## config.mk

```make
export PLATFORM = ihp-sg13g2
export DESIGN_NAME = mult_accumulator_flat
export DESIGN_NICKNAME = d
export VERILOG_FILES = /design/src/rtl/mult_accumulator_pkg.sv /design/src/rtl/mult_accumulator_if.sv /design/src/rtl/mult_accumulator_mult.sv /design/src/rtl/mult_accumulator.sv /design/src/flat_wrapper.sv
export SDC_FILE = /design/constraint.sdc
export NUM_CORES = 1
export LEC_CHECK = 0
export ABC_AREA = 1
export BUFFER_PORTS_ARGS = -buffer_cell sg13g2_buf_2
export CAP_MARGIN = 5
export CORE_AREA = 20 20 83 86
export CTS_CLUSTER_DIAMETER = 50
export DETAILED_ROUTE_END_ITERATION = 7
export DIE_AREA = 0 0 103 106
export GPL_TIMING_DRIVEN = 0
export HOLD_SLACK_MARGIN = 0.05
export MAX_ROUTING_LAYER = Metal4
export SYNTH_ARGS = -nofsm -noshare
export SYNTH_HDL_FRONTEND = slang
export SYNTH_SLANG_ARGS = --single-unit
```

## constraint.sdc

```tcl
create_clock -name clk -period 2.5 [get_ports clk]
set_input_delay 0.125 -clock clk [delete_from_list [all_inputs] [get_ports clk]]
set_output_delay 0.125 -clock clk [all_outputs]
set_load 0.02 [all_outputs]
```

## src/rtl/mult_accumulator_pkg.sv

```systemverilog
// Shared types and constants for the multiply-accumulate block.
package mult_accumulator_pkg;

  localparam int unsigned OPND_W = 2;
  localparam int unsigned PROD_W = 4;

  typedef enum logic [1:0] {
    ST_IDLE  = 2'd0,
    ST_ACCUM = 2'd1,
    ST_DONE  = 2'd2
  } state_t;

endpackage : mult_accumulator_pkg

```

## src/rtl/mult_accumulator_if.sv

```systemverilog
// Operand stream plus result/status bundle between a producer and the accumulator.
interface mult_accumulator_if #(
  parameter int unsigned ACC_W = 8
);
  import mult_accumulator_pkg::*;

  logic              start;
  logic              in_valid;
  logic              in_ready;
  logic [OPND_W-1:0] a;
  logic [OPND_W-1:0] b;
  logic [ACC_W-1:0]  acc;
  logic              busy;
  logic              done;
  logic              overflow;

  modport master (
    output start, in_valid, a, b,
    input  in_ready, acc, busy, done, overflow
  );

  modport slave (
    input  start, in_valid, a, b,
    output in_ready, acc, busy, done, overflow
  );

endinterface : mult_accumulator_if

```

## src/rtl/mult_accumulator_mult.sv

```systemverilog
// 2x2 unsigned combinational multiplier (the existing multiplyModule datapath).
module mult_accumulator_mult
  import mult_accumulator_pkg::*;
(
  input  logic [OPND_W-1:0] i_a,
  input  logic [OPND_W-1:0] i_b,
  output logic [PROD_W-1:0] o_p
);

  logic w_a0b0;
  logic w_a1b0;
  logic w_a0b1;
  logic w_a1b1;
  logic w_c1;

  assign w_a0b0 = i_a[0] & i_b[0];
  assign w_a1b0 = i_a[1] & i_b[0];
  assign w_a0b1 = i_a[0] & i_b[1];
  assign w_a1b1 = i_a[1] & i_b[1];
  // Carry from the middle partial-product column feeds bits 2 and 3.
  assign w_c1   = w_a1b0 & w_a0b1;

  assign o_p = {w_a1b1 & w_c1, w_a1b1 ^ w_c1, w_a1b0 ^ w_a0b1, w_a0b0};

endmodule : mult_accumulator_mult

```

## src/rtl/mult_accumulator.sv

```systemverilog
// Accumulates N_TERMS 2x2 products from a valid/ready stream into a dot product.
module mult_accumulator
  import mult_accumulator_pkg::*;
#(
  parameter int unsigned N_TERMS = 4,
  parameter int unsigned ACC_W   = 8
) (
  input  logic               clk,
  input  logic               rst_n,
  mult_accumulator_if.slave  bus
);

  localparam int unsigned CNT_W = $clog2(N_TERMS + 1);
  localparam int unsigned SUM_W = ACC_W + 1;

  state_t             r_state;
  logic [ACC_W-1:0]   r_acc;
  logic [CNT_W-1:0]   r_count;
  logic               r_overflow;
  logic               r_busy;
  logic               r_done;

  state_t             w_state_nxt;
  logic [ACC_W-1:0]   w_acc_nxt;
  logic [CNT_W-1:0]   w_count_nxt;
  logic               w_overflow_nxt;
  logic               w_in_ready;
  logic               w_beat;
  logic               w_last;
  logic [PROD_W-1:0]  w_prod;
  logic [SUM_W-1:0]   w_sum;

  mult_accumulator_mult u_mult (
    .i_a (bus.a),
    .i_b (bus.b),
    .o_p (w_prod)
  );

  assign w_in_ready = (r_state == ST_ACCUM);
  assign w_beat     = bus.in_valid & w_in_ready;
  assign w_last     = (r_count == CNT_W'(N_TERMS - 1));
  // Extra top bit of the sum is the carry-out that sets overflow.
  assign w_sum      = {1'b0, r_acc} + SUM_W'(w_prod);

  // Next-state and datapath update.
  always_comb begin
    w_state_nxt    = r_state;
    w_acc_nxt      = r_acc;
    w_count_nxt    = r_count;
    w_overflow_nxt = r_overflow;
    case (r_state)
      ST_IDLE: begin
        if (bus.start) begin
          w_acc_nxt      = '0;
          w_count_nxt    = '0;
          w_overflow_nxt = 1'b0;
          w_state_nxt    = ST_ACCUM;
        end
      end
      ST_ACCUM: begin
        if (w_beat) begin
          w_acc_nxt      = w_sum[ACC_W-1:0];
          w_overflow_nxt = r_overflow | w_sum[ACC_W];
          w_count_nxt    = r_count + CNT_W'(1);
          if (w_last) begin
            w_state_nxt = ST_DONE;
          end
        end
      end
      ST_DONE: begin
        w_state_nxt = ST_IDLE;
      end
      default: begin
        w_state_nxt = ST_IDLE;
      end
    endcase
  end

  always_ff @(posedge clk or negedge rst_n) begin
    if (!rst_n) begin
      r_state    <= ST_IDLE;
      r_acc      <= '0;
      r_count    <= '0;
      r_overflow <= 1'b0;
      r_busy     <= 1'b0;
      r_done     <= 1'b0;
    end else begin
      r_state    <= w_state_nxt;
      r_acc      <= w_acc_nxt;
      r_count    <= w_count_nxt;
      r_overflow <= w_overflow_nxt;
      r_busy     <= (w_state_nxt == ST_ACCUM);
      r_done     <= (w_state_nxt == ST_DONE);
    end
  end

  assign bus.in_ready = w_in_ready;
  assign bus.acc      = r_acc;
  assign bus.busy     = r_busy;
  assign bus.done     = r_done;
  assign bus.overflow = r_overflow;

endmodule : mult_accumulator

```

## src/flat_wrapper.sv

```systemverilog
// flat-port wrapper written by rule: the top's interface ports become plain ports
module mult_accumulator_flat import mult_accumulator_pkg::*;
#(
  parameter int unsigned N_TERMS = 4,
  parameter int unsigned ACC_W   = 8
)
  (clk, rst_n, bus_start, bus_in_valid, bus_a, bus_b, bus_in_ready, bus_acc, bus_busy, bus_done, bus_overflow);
  mult_accumulator_if #(.ACC_W(ACC_W)) bus_i ();
  input  logic clk;
  input  logic rst_n;
  input wire logic [$bits(bus_i.start)-1:0] bus_start;
  input wire logic [$bits(bus_i.in_valid)-1:0] bus_in_valid;
  input wire logic [$bits(bus_i.a)-1:0] bus_a;
  input wire logic [$bits(bus_i.b)-1:0] bus_b;
  output wire logic [$bits(bus_i.in_ready)-1:0] bus_in_ready;
  output wire logic [$bits(bus_i.acc)-1:0] bus_acc;
  output wire logic [$bits(bus_i.busy)-1:0] bus_busy;
  output wire logic [$bits(bus_i.done)-1:0] bus_done;
  output wire logic [$bits(bus_i.overflow)-1:0] bus_overflow;
  assign bus_i.start = bus_start;
  assign bus_i.in_valid = bus_in_valid;
  assign bus_i.a = bus_a;
  assign bus_i.b = bus_b;
  assign bus_in_ready = bus_i.in_ready;
  assign bus_acc = bus_i.acc;
  assign bus_busy = bus_i.busy;
  assign bus_done = bus_i.done;
  assign bus_overflow = bus_i.overflow;
  mult_accumulator #(.N_TERMS(N_TERMS), .ACC_W(ACC_W)) u_core (.clk(clk), .rst_n(rst_n), .bus(bus_i));
endmodule
```

==> summary.txt, run 1 <==
Logic synthesis
  • Synthesized instance count: 94
  • Cell accounting for the most synthesized area: dfrbpq_1
  • Top-count cell post-synth: inv_1
  • Post-synthesis compound-gate area fraction: roughly 12%
  • Simple-gate share of the synthesized area: between 20 and 30%
  • Post-synthesis xor/xnor area fraction: under 10%
  • Area of the mapped netlist: between 0.001 and 0.0015 mm2
  • Area contributors post-synth: dfrbpq_1 49%, o21ai_1 7.1%, inv_1 5.8%, nand2_1 5.2%, nor2_1 4.7%
  • Netlist cell types: 22
  • Synth Register Bits: 14
  • Synth top area share: about 50%
  • Avg Cell Area, Syn: about 15 um2
  • Post-synthesis sequential area ratio: ~50%
  • Mapped Nets: just over 100
  • Combinational family with the most area after synthesis: simple AND/OR/NAND/NOR gates
  • Post-synth top cells: 15 x inv_1, 14 x dfrbpq_1, 11 x o21ai_1
  • Most used DFF post-synth: dfrbpq_1
  • Mux share of post-synthesis cell area: 0%
  • Ys Warns: 1

Floorplan
  • IO Pins: 20
  • DIE WIDTH: slightly above 100 um
  • Die height: around 110 um
  • Die area: between 0.01 and 0.015 mm2
  • Row count: 16
  • Initial core utilization: 37.0%
  • Core Box Area: 0.00377 mm2
  • Tap Count: 0

STA
  • Worst-margin pin slew: roughly 0.24 ns
  • Worst relative slew slack: between 90 and 100%
  • Fmax: between 0.8 and 0.9 GHz
  • Slew Viols, Final: 0
  • Final Hold Viols: 0
  • RSZ-0062 raised after global routing: no
  • Final Setup Violations: 0
  • Final min period: approximately 1.2 ns
  • Setup TNS: 0 ns
  • Fin crit share: approximately half
  • Hold slack final: approximately 0.22 ns
  • Clock Skew: between 0.009 and 0.01 ns
  • Max-fanout violation count: 0

Clock network
  • H-tree depth: 1
  • Cts repair resizes: 0
  • CTS tree: built
  • CTS sink cnt: 14
  • Clock Path Buffers: 2
  • Post-CTS Hold Buffers: 0
  • Post-CTS setup buffer count: 0
  • Clock root buffer: buf_2
  • Clock Latency Late Sink: 0.18 ns
  • Num CTS Buffers: 3
  • Reg clk slew, reported paths: approximately 0.090 ns

Place
  • Placer Congestion: ~0.62
  • Port bufs: 19
  • Post-DP HPWL: about 2100 um

Route
  • Wl on Metal2: 1370 um
  • Metal3 wire len: around 1100 um
  • Vias: around 650
  • DRT antenna net count: 0
  • Drt via density: ~5.5
  • WL Metal4: ~25 um
  • DRC violations left: 0
  • First-pass DRT Iterations: 4
  • Wire per inst: about 22 um
  • Wirelength, routed: 2540 um
  • DR iter-0 viols: 20

GRT
  • Initial antenna violation count: 0
  • Metal3 GRT Util: ~5.8%
  • Largest net degree at the start of global routing: 9
  • GRT Total Usage: under 10%
  • First-pass GRT wire length: slightly above 4000 um
  • Vias in the first global route: slightly below 700
  • Gr busiest metal: Metal2
  • Metal4 GRT Util: 0%
  • Grt ovf: 0
  • GR Util Metal2: 8.46%

Power
  • Pint: roughly 530 uW
  • Flop pwr share: between 50% and 60%
  • Worst IR drop on VDD: between 4 and 5 mV
  • Combinational Power Share: about a third
  • Clock power share: approximately a tenth
  • LEAKAGE: 140 nW
  • Switch Pwr: ~240 uW
  • Power per cell area: 479 mW/mm2
  • Sw frac: a little under a third

Worst setup path
  • Worst path depth: 8
  • Reg2Reg Depth: 8
  • Worst-path cell chain: inv_1 -> nor2_1 -> nand2_1 -> inv_4 -> nor2_1 -> inv_1 -> nand2b_1 -> a221oi_1
  • Slowest CP cell: nand2_1
  • Origin of the worst setup path: u_core.r_state[0]
  • Startpoint Class: flip-flop
  • Critical Path Max Stage Delay: approximately 0.25 ns
  • Reg-to-Reg End: u_core.bus.acc[0]
  • Worst r2r src: u_core.r_state[0]
  • Crit end category: flip-flop
  • Worst EP arrival: 1.30 ns
  • CP Capture Point: u_core.bus.acc[0]
  • CP delay by family, top: simple AND/OR/NAND/NOR gates
  • WP data required: 2.55 ns
  • Worst R2R Setup Slack: ~1.3 ns
  • Critical path type: flip-flop to flip-flop
  • Crit-path max FO: 7
  • CP Buf/Inv Count: 3

Layout
  • Post-synthesis to final-layout area growth: 15.3%
  • Share of cells above drive strength 1: a little under a third
  • Fin nets: about 130
  • Ant diodes: 0

Run status
  • Status: finished, final reports clean

Worst hold path
  • Hold crit path type: primary input to flip-flop

Job
  • Max Cap Viol: 0
==> per-layer routing <==
layer | vias up | share of wire (%)
Metal1 | 361 | -
Metal2 | 279 | 54
Metal3 | 8 | 45
Metal4 | 0 | 0.98
Metal5 | - | 0
==> power by group through the flow <==
stage | sequential (mW) | clock (mW) | combinational [mW]
finish | 0.434 | 0.0715 | 0.266
global route | 0.438 | 0.0799 | 0.300
CTS | 0.435 | 0.0727 | 0.271
detailed placement | 0.442 | 0 | 0.270
global placement | 0.439 | 0 | 0.262
floorplan | 0.467 | 0 | 0.151
==> cell type report <==
cell class | instances | area, um2
clock buffers | 3 | 27.2
repair buffers | 21 | 187
inverters | 17 | 99.8
flip-flops and latches | 14 | 686
multi-input cells | 63 | 611
fillers | 245 | 2160
==> through the flow <==
| stage | instances | util, % | total power, mW | cell area [um2] | worst slack [ns] |
|---|---|---|---|---|---|
| after global placement | 113 | 41.6 | 0.702 | 1570 | 1.24 |
| after detailed placement | 115 | 42.0 | 0.712 | 1580 | 1.20 |
| after CTS | 118 | 42.7 | 0.779 | 1610 | 1.23 |
| after floorplan | 94 | - | 0.619 | 1400 | 1.25 |
| final | 118 | 42.7 | 0.772 | 1610 | 1.25 |
| after global routing | 118 | 42.7 | 0.818 | 1610 | 1.08 |
==> cell usage in the layout (no fill, tap or decap), types with 4 or more instances in the layout <==
cell	count
buf_2	22
inv_1	15
dfrbpq_1	14
o21ai_1	11
nand2_1	10
nor2_1	9
nand2_2	5
nand3_1	4
nor2b_2	4
==> flip-flops by register name (all words and copies together) (netlist names) <==
register             flops
u_core.bus.acc           8
u_core.r_count           3
u_core.bus.overflow      1
u_core.bus.done          1
u_core.r_state           1
==> cells by family after synthesis <==
group | after synthesis
and+or+nand+nor | 43
AOI/OAI and AO/OA | 17
buffers and inverters | 17
DFF | 14
xor gates and xnor gates | 3
==> worst reg2reg max path, stage by stage (launching register included) <==
cell	delay (ns)
dfrbpq_1	0.20
inv_1	0.04
nor2_1	0.10
nand2_1	0.25
inv_4	0.09
nor2_1	0.09
inv_1	0.14
nand2b_1	0.09
a221oi_1	0.13
==> how the worst min path moves through the flow <==
stage	endpoint	from	cells after the start
global placement	u_core.bus.done	u_core.r_count[2]	1
global route	u_core.bus.acc[0]	bus_a[0]	4
CTS	u_core.bus.acc[0]	bus_b[0]	4
finish	u_core.bus.acc[0]	bus_b[0]	4
detailed placement	u_core.bus.done	u_core.r_count[2]	1
floorplan	u_core.bus.acc[0]	rst_n	0
(Power assumes the default switching activity.)
==> run 2: changes to the inputs <==
==> constraint.sdc (replaced) <==
create_clock -name clk -period 1.3 [get_ports clk]
set_input_delay 0.065 -clock clk [delete_from_list [all_inputs] [get_ports clk]]
set_output_delay 0.065 -clock clk [all_outputs]
set_load 0.02 [all_outputs]
==> summary.txt, run 2 (same netlist as run 1, synthesis figures left out) <==
Run status
  • Status: finished, final reports clean

Route
  • DRT antenna net count: 0 (unchanged)
  • Drt via density: 5.38 (-2.0%)
  • Wirelength, routed: 2640 um (+3.9%)
  • Wire per inst: 21.0 um (-2.7%)
  • Vias: 678 (+4.6%)
  • DRC violations left: 0 (unchanged)
  • DR iter-0 viols: 25 (+25%)
  • First-pass DRT Iterations: 4 (unchanged)

GRT
  • GR Util Metal2: 8.46% (unchanged)
  • Vias in the first global route: 680 (unchanged)
  • Largest net degree at the start of global routing: 9 (unchanged)
  • Metal4 GRT Util: 0% (unchanged)
  • Initial antenna violation count: 0 (unchanged)
  • GRT Total Usage: 4.89% (unchanged)
  • Gr busiest metal: Metal2
  • First-pass GRT wire length: 4150 um (unchanged)
  • Grt ovf: 0 (unchanged)
  • Metal3 GRT Util: 5.83% (unchanged)

Worst setup path
  • Reg-to-Reg End: u_core.bus.acc[7]
  • Worst r2r src: u_core.bus.acc[2]
  • Critical path type: flip-flop to flip-flop
  • Crit end category: flip-flop
  • Startpoint Class: flip-flop
  • Slowest CP cell: dfrbpq_2
  • CP Buf/Inv Count: 0 (-3)
  • CP most frequent cell: nor2b_2
  • Critical Path Max Stage Delay: 0.23 ns (-0.02 ns)
  • Worst EP arrival: 1.24 ns (-0.06 ns)
  • Crit-path max FO: 5 (-2)
  • Origin of the worst setup path: u_core.bus.acc[2]
  • WP data required: 1.36 ns (-1.19 ns)
  • Reg2Reg Depth: 10 (+2)
  • CP delay by family, top: simple AND/OR/NAND/NOR gates
  • Worst-path cell chain: xnor2_1 -> nor2b_2 -> nor2b_2 -> nor2b_2 -> nor2b_2 -> nor3_2 -> nand2_2 -> nand2_1 -> nand3_1 -> nand2_1
  • Worst R2R Setup Slack: 0.12 ns (-1.13 ns)

Layout
  • Most frequent cells in the layout: 22 x buf_2, 15 x inv_1, 12 x dfrbpq_1
  • Fillers: 246 (+0.41%)
  • Area of the multi-input gates: 615 um2 (+0.59%)
  • Share of cells above drive strength 1: 31.7% (+0.39 points)
  • Non-filler cells, final: 126 (+6.8%)
  • Ant diodes: 0 (unchanged)
  • Max FFs per register: 8 (unchanged)
  • Post-synthesis to final-layout area growth: 20.0%
  • Fin nets: 136 (+6.3%)
  • Most common cell after layout, fill and taps aside: buf_2
  • Reg area: 689 um2 (+0.53%)

Floorplan
  • Core Box Area: 0.00377 mm2 (unchanged)
  • Die area: 0.0109 mm2 (unchanged)
  • Die height: 106 um (unchanged)
  • Initial core utilization: 37.0% (unchanged)
  • Row count: 16 (unchanged)
  • IO Pins: 20 (unchanged)
  • Tap Count: 0 (unchanged)
  • DIE WIDTH: 103 um (unchanged)

Power
  • Power per cell area: 903 mW/mm2 (+89%)
  • Worst IR drop on VDD: 7.92 mV (+89%)
  • LEAKAGE: 136 nW (-3.2%)
  • Post-layout power: 1.51 mW (+96%)

Worst hold path
  • Hold crit path type: primary input to flip-flop
  • Hold path endpoint: u_core.bus.done
  • Worst hold start: bus_in_valid
  • Hold depth: 4 (unchanged)

Clock network
  • CTS tree: built
  • Clock root buffer: buf_2
  • CTS sink cnt: 14 (unchanged)
  • H-tree depth: 1 (unchanged)
  • Reg clk slew, reported paths: 0.08 ns (about the same)
  • Clock Latency Late Sink: 0.18 ns (about the same)
  • Num CTS Buffers: 3 (unchanged)
  • Clock Path Buffers: 2 (unchanged)

Place
  • Port bufs: 19 (unchanged)
  • Placer Congestion: 0.615 (unchanged)
  • Post-DP HPWL: 2100 um (unchanged)
  • DP Cell Count: 115 (unchanged)

STA
  • Worst-margin pin slew: 0.222 ns (-0.0186 ns)
  • Final Hold Viols: 0 (unchanged)
  • Fin crit share: 90.9% (+41 points)
  • Final min period: 1.18 ns (-0.0656 ns)
  • Clock Skew: 0.00592 ns (-0.00403 ns)
  • Max-fanout violation count: 0 (unchanged)
  • Fmax: 0.846 GHz (+5.5%)
  • Worst relative slew slack: 91.1% (+0.74 points)
  • Slew Viols, Final: 0 (unchanged)
  • Final Setup Violations: 0 (unchanged)

Job
  • Max Cap Viol: 0 (unchanged)
-- run 2: changes by cell type in the layout (fill, tap and decap cells not counted), sizes merged --
cell	previous run	this run
buf	24	32
-- run 2: report_power, final --
group,internal (mW),switching (mW)
clock,0.0467,0.0882
combinational,0.213,0.327
sequential,0.786,0.0542
-- run 2: repair_timing --
action / in CTS / in global routing
setup buffers: 0 / 8
hold buffers: 0 / 0
endpoints found under the setup margin: 0 / 2
gates resized for setup: 0 / 3
-- run 2: worst reg2reg max path, stage delays in order (launching register included) --
cell	delay, ns
dfrbpq_2	0.23
xnor2_1	0.12
nor2b_2	0.15
nor2b_2	0.05
nor2b_2	0.06
nor2b_2	0.05
nor3_2	0.17
nand2_2	0.09
nand2_1	0.04
nand3_1	0.06
nand2_1	0.04
-- run 2: worst max path at each step --
stage | to | depth (start not counted)
3_3_place_gp | u_core.bus.acc[0] | 8
2_1_floorplan | u_core.bus.acc[0] | 8
4_1_cts | u_core.bus.acc[0] | 8
5_1_grt | u_core.bus.acc[7] | 12
3_5_place_dp | u_core.bus.acc[0] | 8
6_report | u_core.bus.acc[7] | 10
-- run 2: cell type report --
| type | count | area share [%] |
|---|---|---|
| inverters | 17 | 5.95 |
| clock buffers | 3 | 1.62 |
| multi-input cells | 63 | 36.7 |
| flip-flops and latches | 14 | 41.1 |
| repair buffers | 29 | 14.6 |
-- run 2: metal layers --
layer / wire length, um / share of wire [%]
Metal5: 0 / 0
Metal4: 69 / 2.6
Metal3: 1180 / 45
Metal2: 1390 / 53
-- run 2: metrics by stage --
step	hold slack [ns]	cell area [um2]	utilization [%]	setup WS [ns]	TNS, ns
3_5_place_dp	0.260	1580	42.0	0.0567	0
4_1_cts	0.167	1610	42.7	0.0322	0
5_1_grt	0.146	1680	44.4	-0.0118	-0.0118
6_report	0.153	1680	44.4	0.118	0
2_1_floorplan	0.162	1400	-	0.0504	0
3_3_place_gp	0.250	1570	41.6	0.0871	0
==> run 3: changes to the inputs <==
--- a/config.mk
+++ b/config.mk
@@ -5,7 +5,6 @@
 export SDC_FILE = /design/constraint.sdc
 export NUM_CORES = 1
 export LEC_CHECK = 0
-export ABC_AREA = 1
 export BUFFER_PORTS_ARGS = -buffer_cell sg13g2_buf_2
 export CAP_MARGIN = 5
 export CORE_AREA = 20 20 83 86
==> summary.txt, run 3 <==
STA
  • Final Setup Violations: 0 (unchanged)
  • Worst-margin pin slew: 0.368 ns (+0.146 ns)
  • Setup TNS: 0 ns (unchanged)
  • RSZ-0062 raised after global routing: yes
  • Max-fanout violation count: 0 (unchanged)
  • Final Hold Viols: 0 (unchanged)
  • Final min period: 1.25 ns (+0.0635 ns)
  • Fmax: 0.803 GHz (-5.1%)
  • Clock Skew: 0.00419 ns (-0.00173 ns)
  • Fin crit share: 95.8% (+4.9 points)
  • Worst relative slew slack: 85.3% (-5.8 points)
  • Hold slack final: 0.178 ns (+0.0253 ns)
  • Slew Viols, Final: 0 (unchanged)

Floorplan
  • Tap Count: 0 (unchanged)
  • Die height: 106 um (unchanged)
  • Row count: 16 (unchanged)
  • Core Box Area: 0.00377 mm2 (unchanged)
  • DIE WIDTH: 103 um (unchanged)
  • IO Pins: 20 (unchanged)
  • Die area: 0.0109 mm2 (unchanged)
  • Initial core utilization: 42.1% (+5.1 points)

Clock network
  • Clock root buffer: buf_2
  • Num CTS Buffers: 3 (unchanged)
  • Post-CTS Hold Buffers: 0 (unchanged)
  • CTS sink cnt: 14 (unchanged)
  • H-tree depth: 1 (unchanged)
  • CTS tree: built
  • Reg clk slew, reported paths: 0.08 ns (about the same)
  • Clock Path Buffers: 2 (unchanged)
  • Clock Latency Late Sink: 0.18 ns (about the same)

Power
  • Flop pwr share: 54.4% (-1.0 points)
  • Post-layout power: 1.51 mW (about the same)
  • Clock power share: 8.8% (about the same)
  • Power per cell area: 793 mW/mm2 (-12%)
  • LEAKAGE: 122 nW (-10%)
  • Switch Pwr: 465 uW (-0.87%)
  • Sw frac: 30.7% (-0.27 points)
  • Pint: 1.05 mW (+0.41%)
  • Worst IR drop on VDD: 4.91 mV (-38%)
  • Combinational Power Share: 36.8% (+1.2 points)

GRT
  • First-pass GRT wire length: 5210 um (+26%)
  • Largest net degree at the start of global routing: 9 (unchanged)
  • Vias in the first global route: 830 (+22%)
  • Initial antenna violation count: 0 (unchanged)
  • Grt ovf: 0 (unchanged)
  • GRT Total Usage: 6.09% (+1.2 points)

Logic synthesis
  • Synthesized instance count: 107 (+14%)
  • Synth Register Bits: 14 (unchanged)
  • Most used DFF post-synth: dfrbpq_1
  • Netlist cell types: 26 (+18%)
  • Avg Cell Area, Syn: 14.9 um2 (about the same)
  • Ys Warns: 1 (unchanged)
  • Post-synthesis sequential area ratio: 43.2% (-5.9 points)
  • Post-synth top cells: 14 x dfrbpq_1, 11 x o21ai_1, 10 x nor2_1
  • Area contributors post-synth: dfrbpq_1 43%, o21ai_1 6.3%, a21o_1 4.8%, nor2_1 4.6%, nand2_1 4.1%
  • Top-count cell post-synth: dfrbpq_1
  • Area of the mapped netlist: 0.00159 mm2 (+14%)
  • Cell accounting for the most synthesized area: dfrbpq_1
  • Mapped Nets: 115 (+13%)
  • Synth top area share: 43.2% (-5.9 points)

Layout
  • Final core utilization: 50.6% (+6.2 points)
  • Post-synthesis to final-layout area growth: 20.2%
  • Share of cells above drive strength 1: 25.2% (-6.6 points)
  • Most common cell after layout, fill and taps aside: buf_2
  • Fillers: 244 (-0.81%)
  • Max FFs per register: 8 (unchanged)
  • Fin nets: 153 (+13%)
  • Most frequent cells in the layout: 25 x buf_2, 12 x dfrbpq_1, 11 x o21ai_1, 11 x buf_1, 10 x nor2_1
  • Non-filler cells, final: 143 (+13%)
  • Ant diodes: 0 (unchanged)

Route
  • DR iter-0 viols: 74 (+200%)
  • First-pass DRT Iterations: 4 (unchanged)
  • Drt via density: 5.68 (+5.5%)
  • DRC violations left: 0 (unchanged)
  • Vias: 812 (+20%)
  • Wirelength, routed: 3250 um (+23%)
  • Wire per inst: 22.7 um (+8.2%)
  • DRT antenna net count: 0 (unchanged)

Place
  • Post-DP HPWL: 2460 um (+17%)
  • Placer Congestion: 0.590 (-4.1%)
  • Port bufs: 19 (unchanged)
  • DP Cell Count: 129 (+12%)

Worst setup path
  • Worst EP arrival: 1.32 ns (+0.08 ns)
  • Crit end category: flip-flop
  • Startpoint Class: flip-flop
  • Crit-path max FO: 4 (-1)
  • WP data required: 1.38 ns (+0.02 ns)
  • Critical path type: flip-flop to flip-flop

Run status
  • Status: finished, final reports clean

Job
  • Max Cap Viol: 0 (unchanged)

Worst hold path
  • Hold crit path type: primary input to flip-flop
## run 3: cell types whose count changed in the layout (fill, tap and decap cells not counted), sizes merged, moves of 5 or more
cell  change
buf       +5
a21o      +5
inv      -12
and2      +5
## run 3: power groups by stage
stage                     sequential (mW)  clock [mW]  combinational (mW)
final                               0.825       0.133               0.557
after CTS                           0.831       0.138               0.525
after global routing                0.835       0.151               0.625
after floorplan                     0.880           0               0.293
after global placement              0.849           0               0.477
after detailed placement            0.854           0               0.497
## run 3: per-layer routing
layer / wire length (um) / share of wire, % / global-route usage [%] / up-vias
Metal2: 1980 / 61 / 12.6 / 349
Metal5: 0 / 0 / - / -
Metal1: - / - / - / 454
Metal4: 44 / 1.4 / 0 / 0
Metal3: 1230 / 38 / 5.79 / 9
## run 3: cell families (layout without fill, tap and decap cells)
| logic type | after synthesis | after routing | share of synthesized area [%] |
|---|---|---|---|
| multiplexers | 1 | 1 | 1.26 |
| XOR/XNOR | 6 | 6 | 5.48 |
| flip-flops | 14 | 14 | 43.2 |
| buffers and inverters | 6 | 42 | 2.63 |
| AND/OR/NAND/NOR | 54 | 54 | 30.6 |
| AO/OA/AOI/OAI | 26 | 26 | 16.9 |
## run 3: worst max-delay path: stages, from the launching register on
cell and delay (ns):
dfrbpq_2 0.22, buf_1 0.07, nand4_1 0.15, nand4_1 0.10, nand4_1 0.19, a21oi_2 0.15
buf_2 0.12, nand2b_1 0.08, a21oi_2 0.05
## run 3: path summary, 6_finish.rpt
path	from	endpoint	slack (ns)	cells past startpoint
setup / recovery	u_core.bus.acc[1]	u_core.bus.acc[6]	0.05	8
hold / removal	bus_start	u_core.bus.overflow	0.18	4
setup reg to reg	u_core.bus.acc[1]	u_core.bus.acc[6]	0.05	8
hold reg to reg	u_core.r_count[2]	u_core.bus.done	0.30	1
max in group asynchronous	rst_n	u_core.bus.acc[2]	0.98	2
min in group asynchronous	rst_n	u_core.bus.done	0.25	2
## run 3: area by class of cell
| type | instances | area (um2) | share of cell area (%) |
|---|---|---|---|
| Timing Repair Buffer | 33 | 279 | 14.6 |
| Buffer | 1 | 14.5 | 0.760 |
| Sequential cell | 14 | 689 | 36.1 |
| Multi-Input combinational cell | 87 | 873 | 45.7 |
| Inverter | 5 | 27.2 | 1.42 |
| Clock buffer | 3 | 27.2 | 1.42 |
## run 3: what timing repair did
item	4_1_cts	5_1_grt
pin swaps	2	8
setup buffers	4	8
resized for setup	2	4
setup endpoints to repair	3	5
## run 3: through the flow
| step | worst slack, ns | area, um2 |
|---|---|---|
| floorplan | 0.0593 | 1590 |
| global placement | -0.0441 | 1760 |
| detailed placement | -0.0894 | 1780 |
| CTS | 0.0194 | 1850 |
| global route | -0.0203 | 1910 |
| finish | 0.0546 | 1910 |
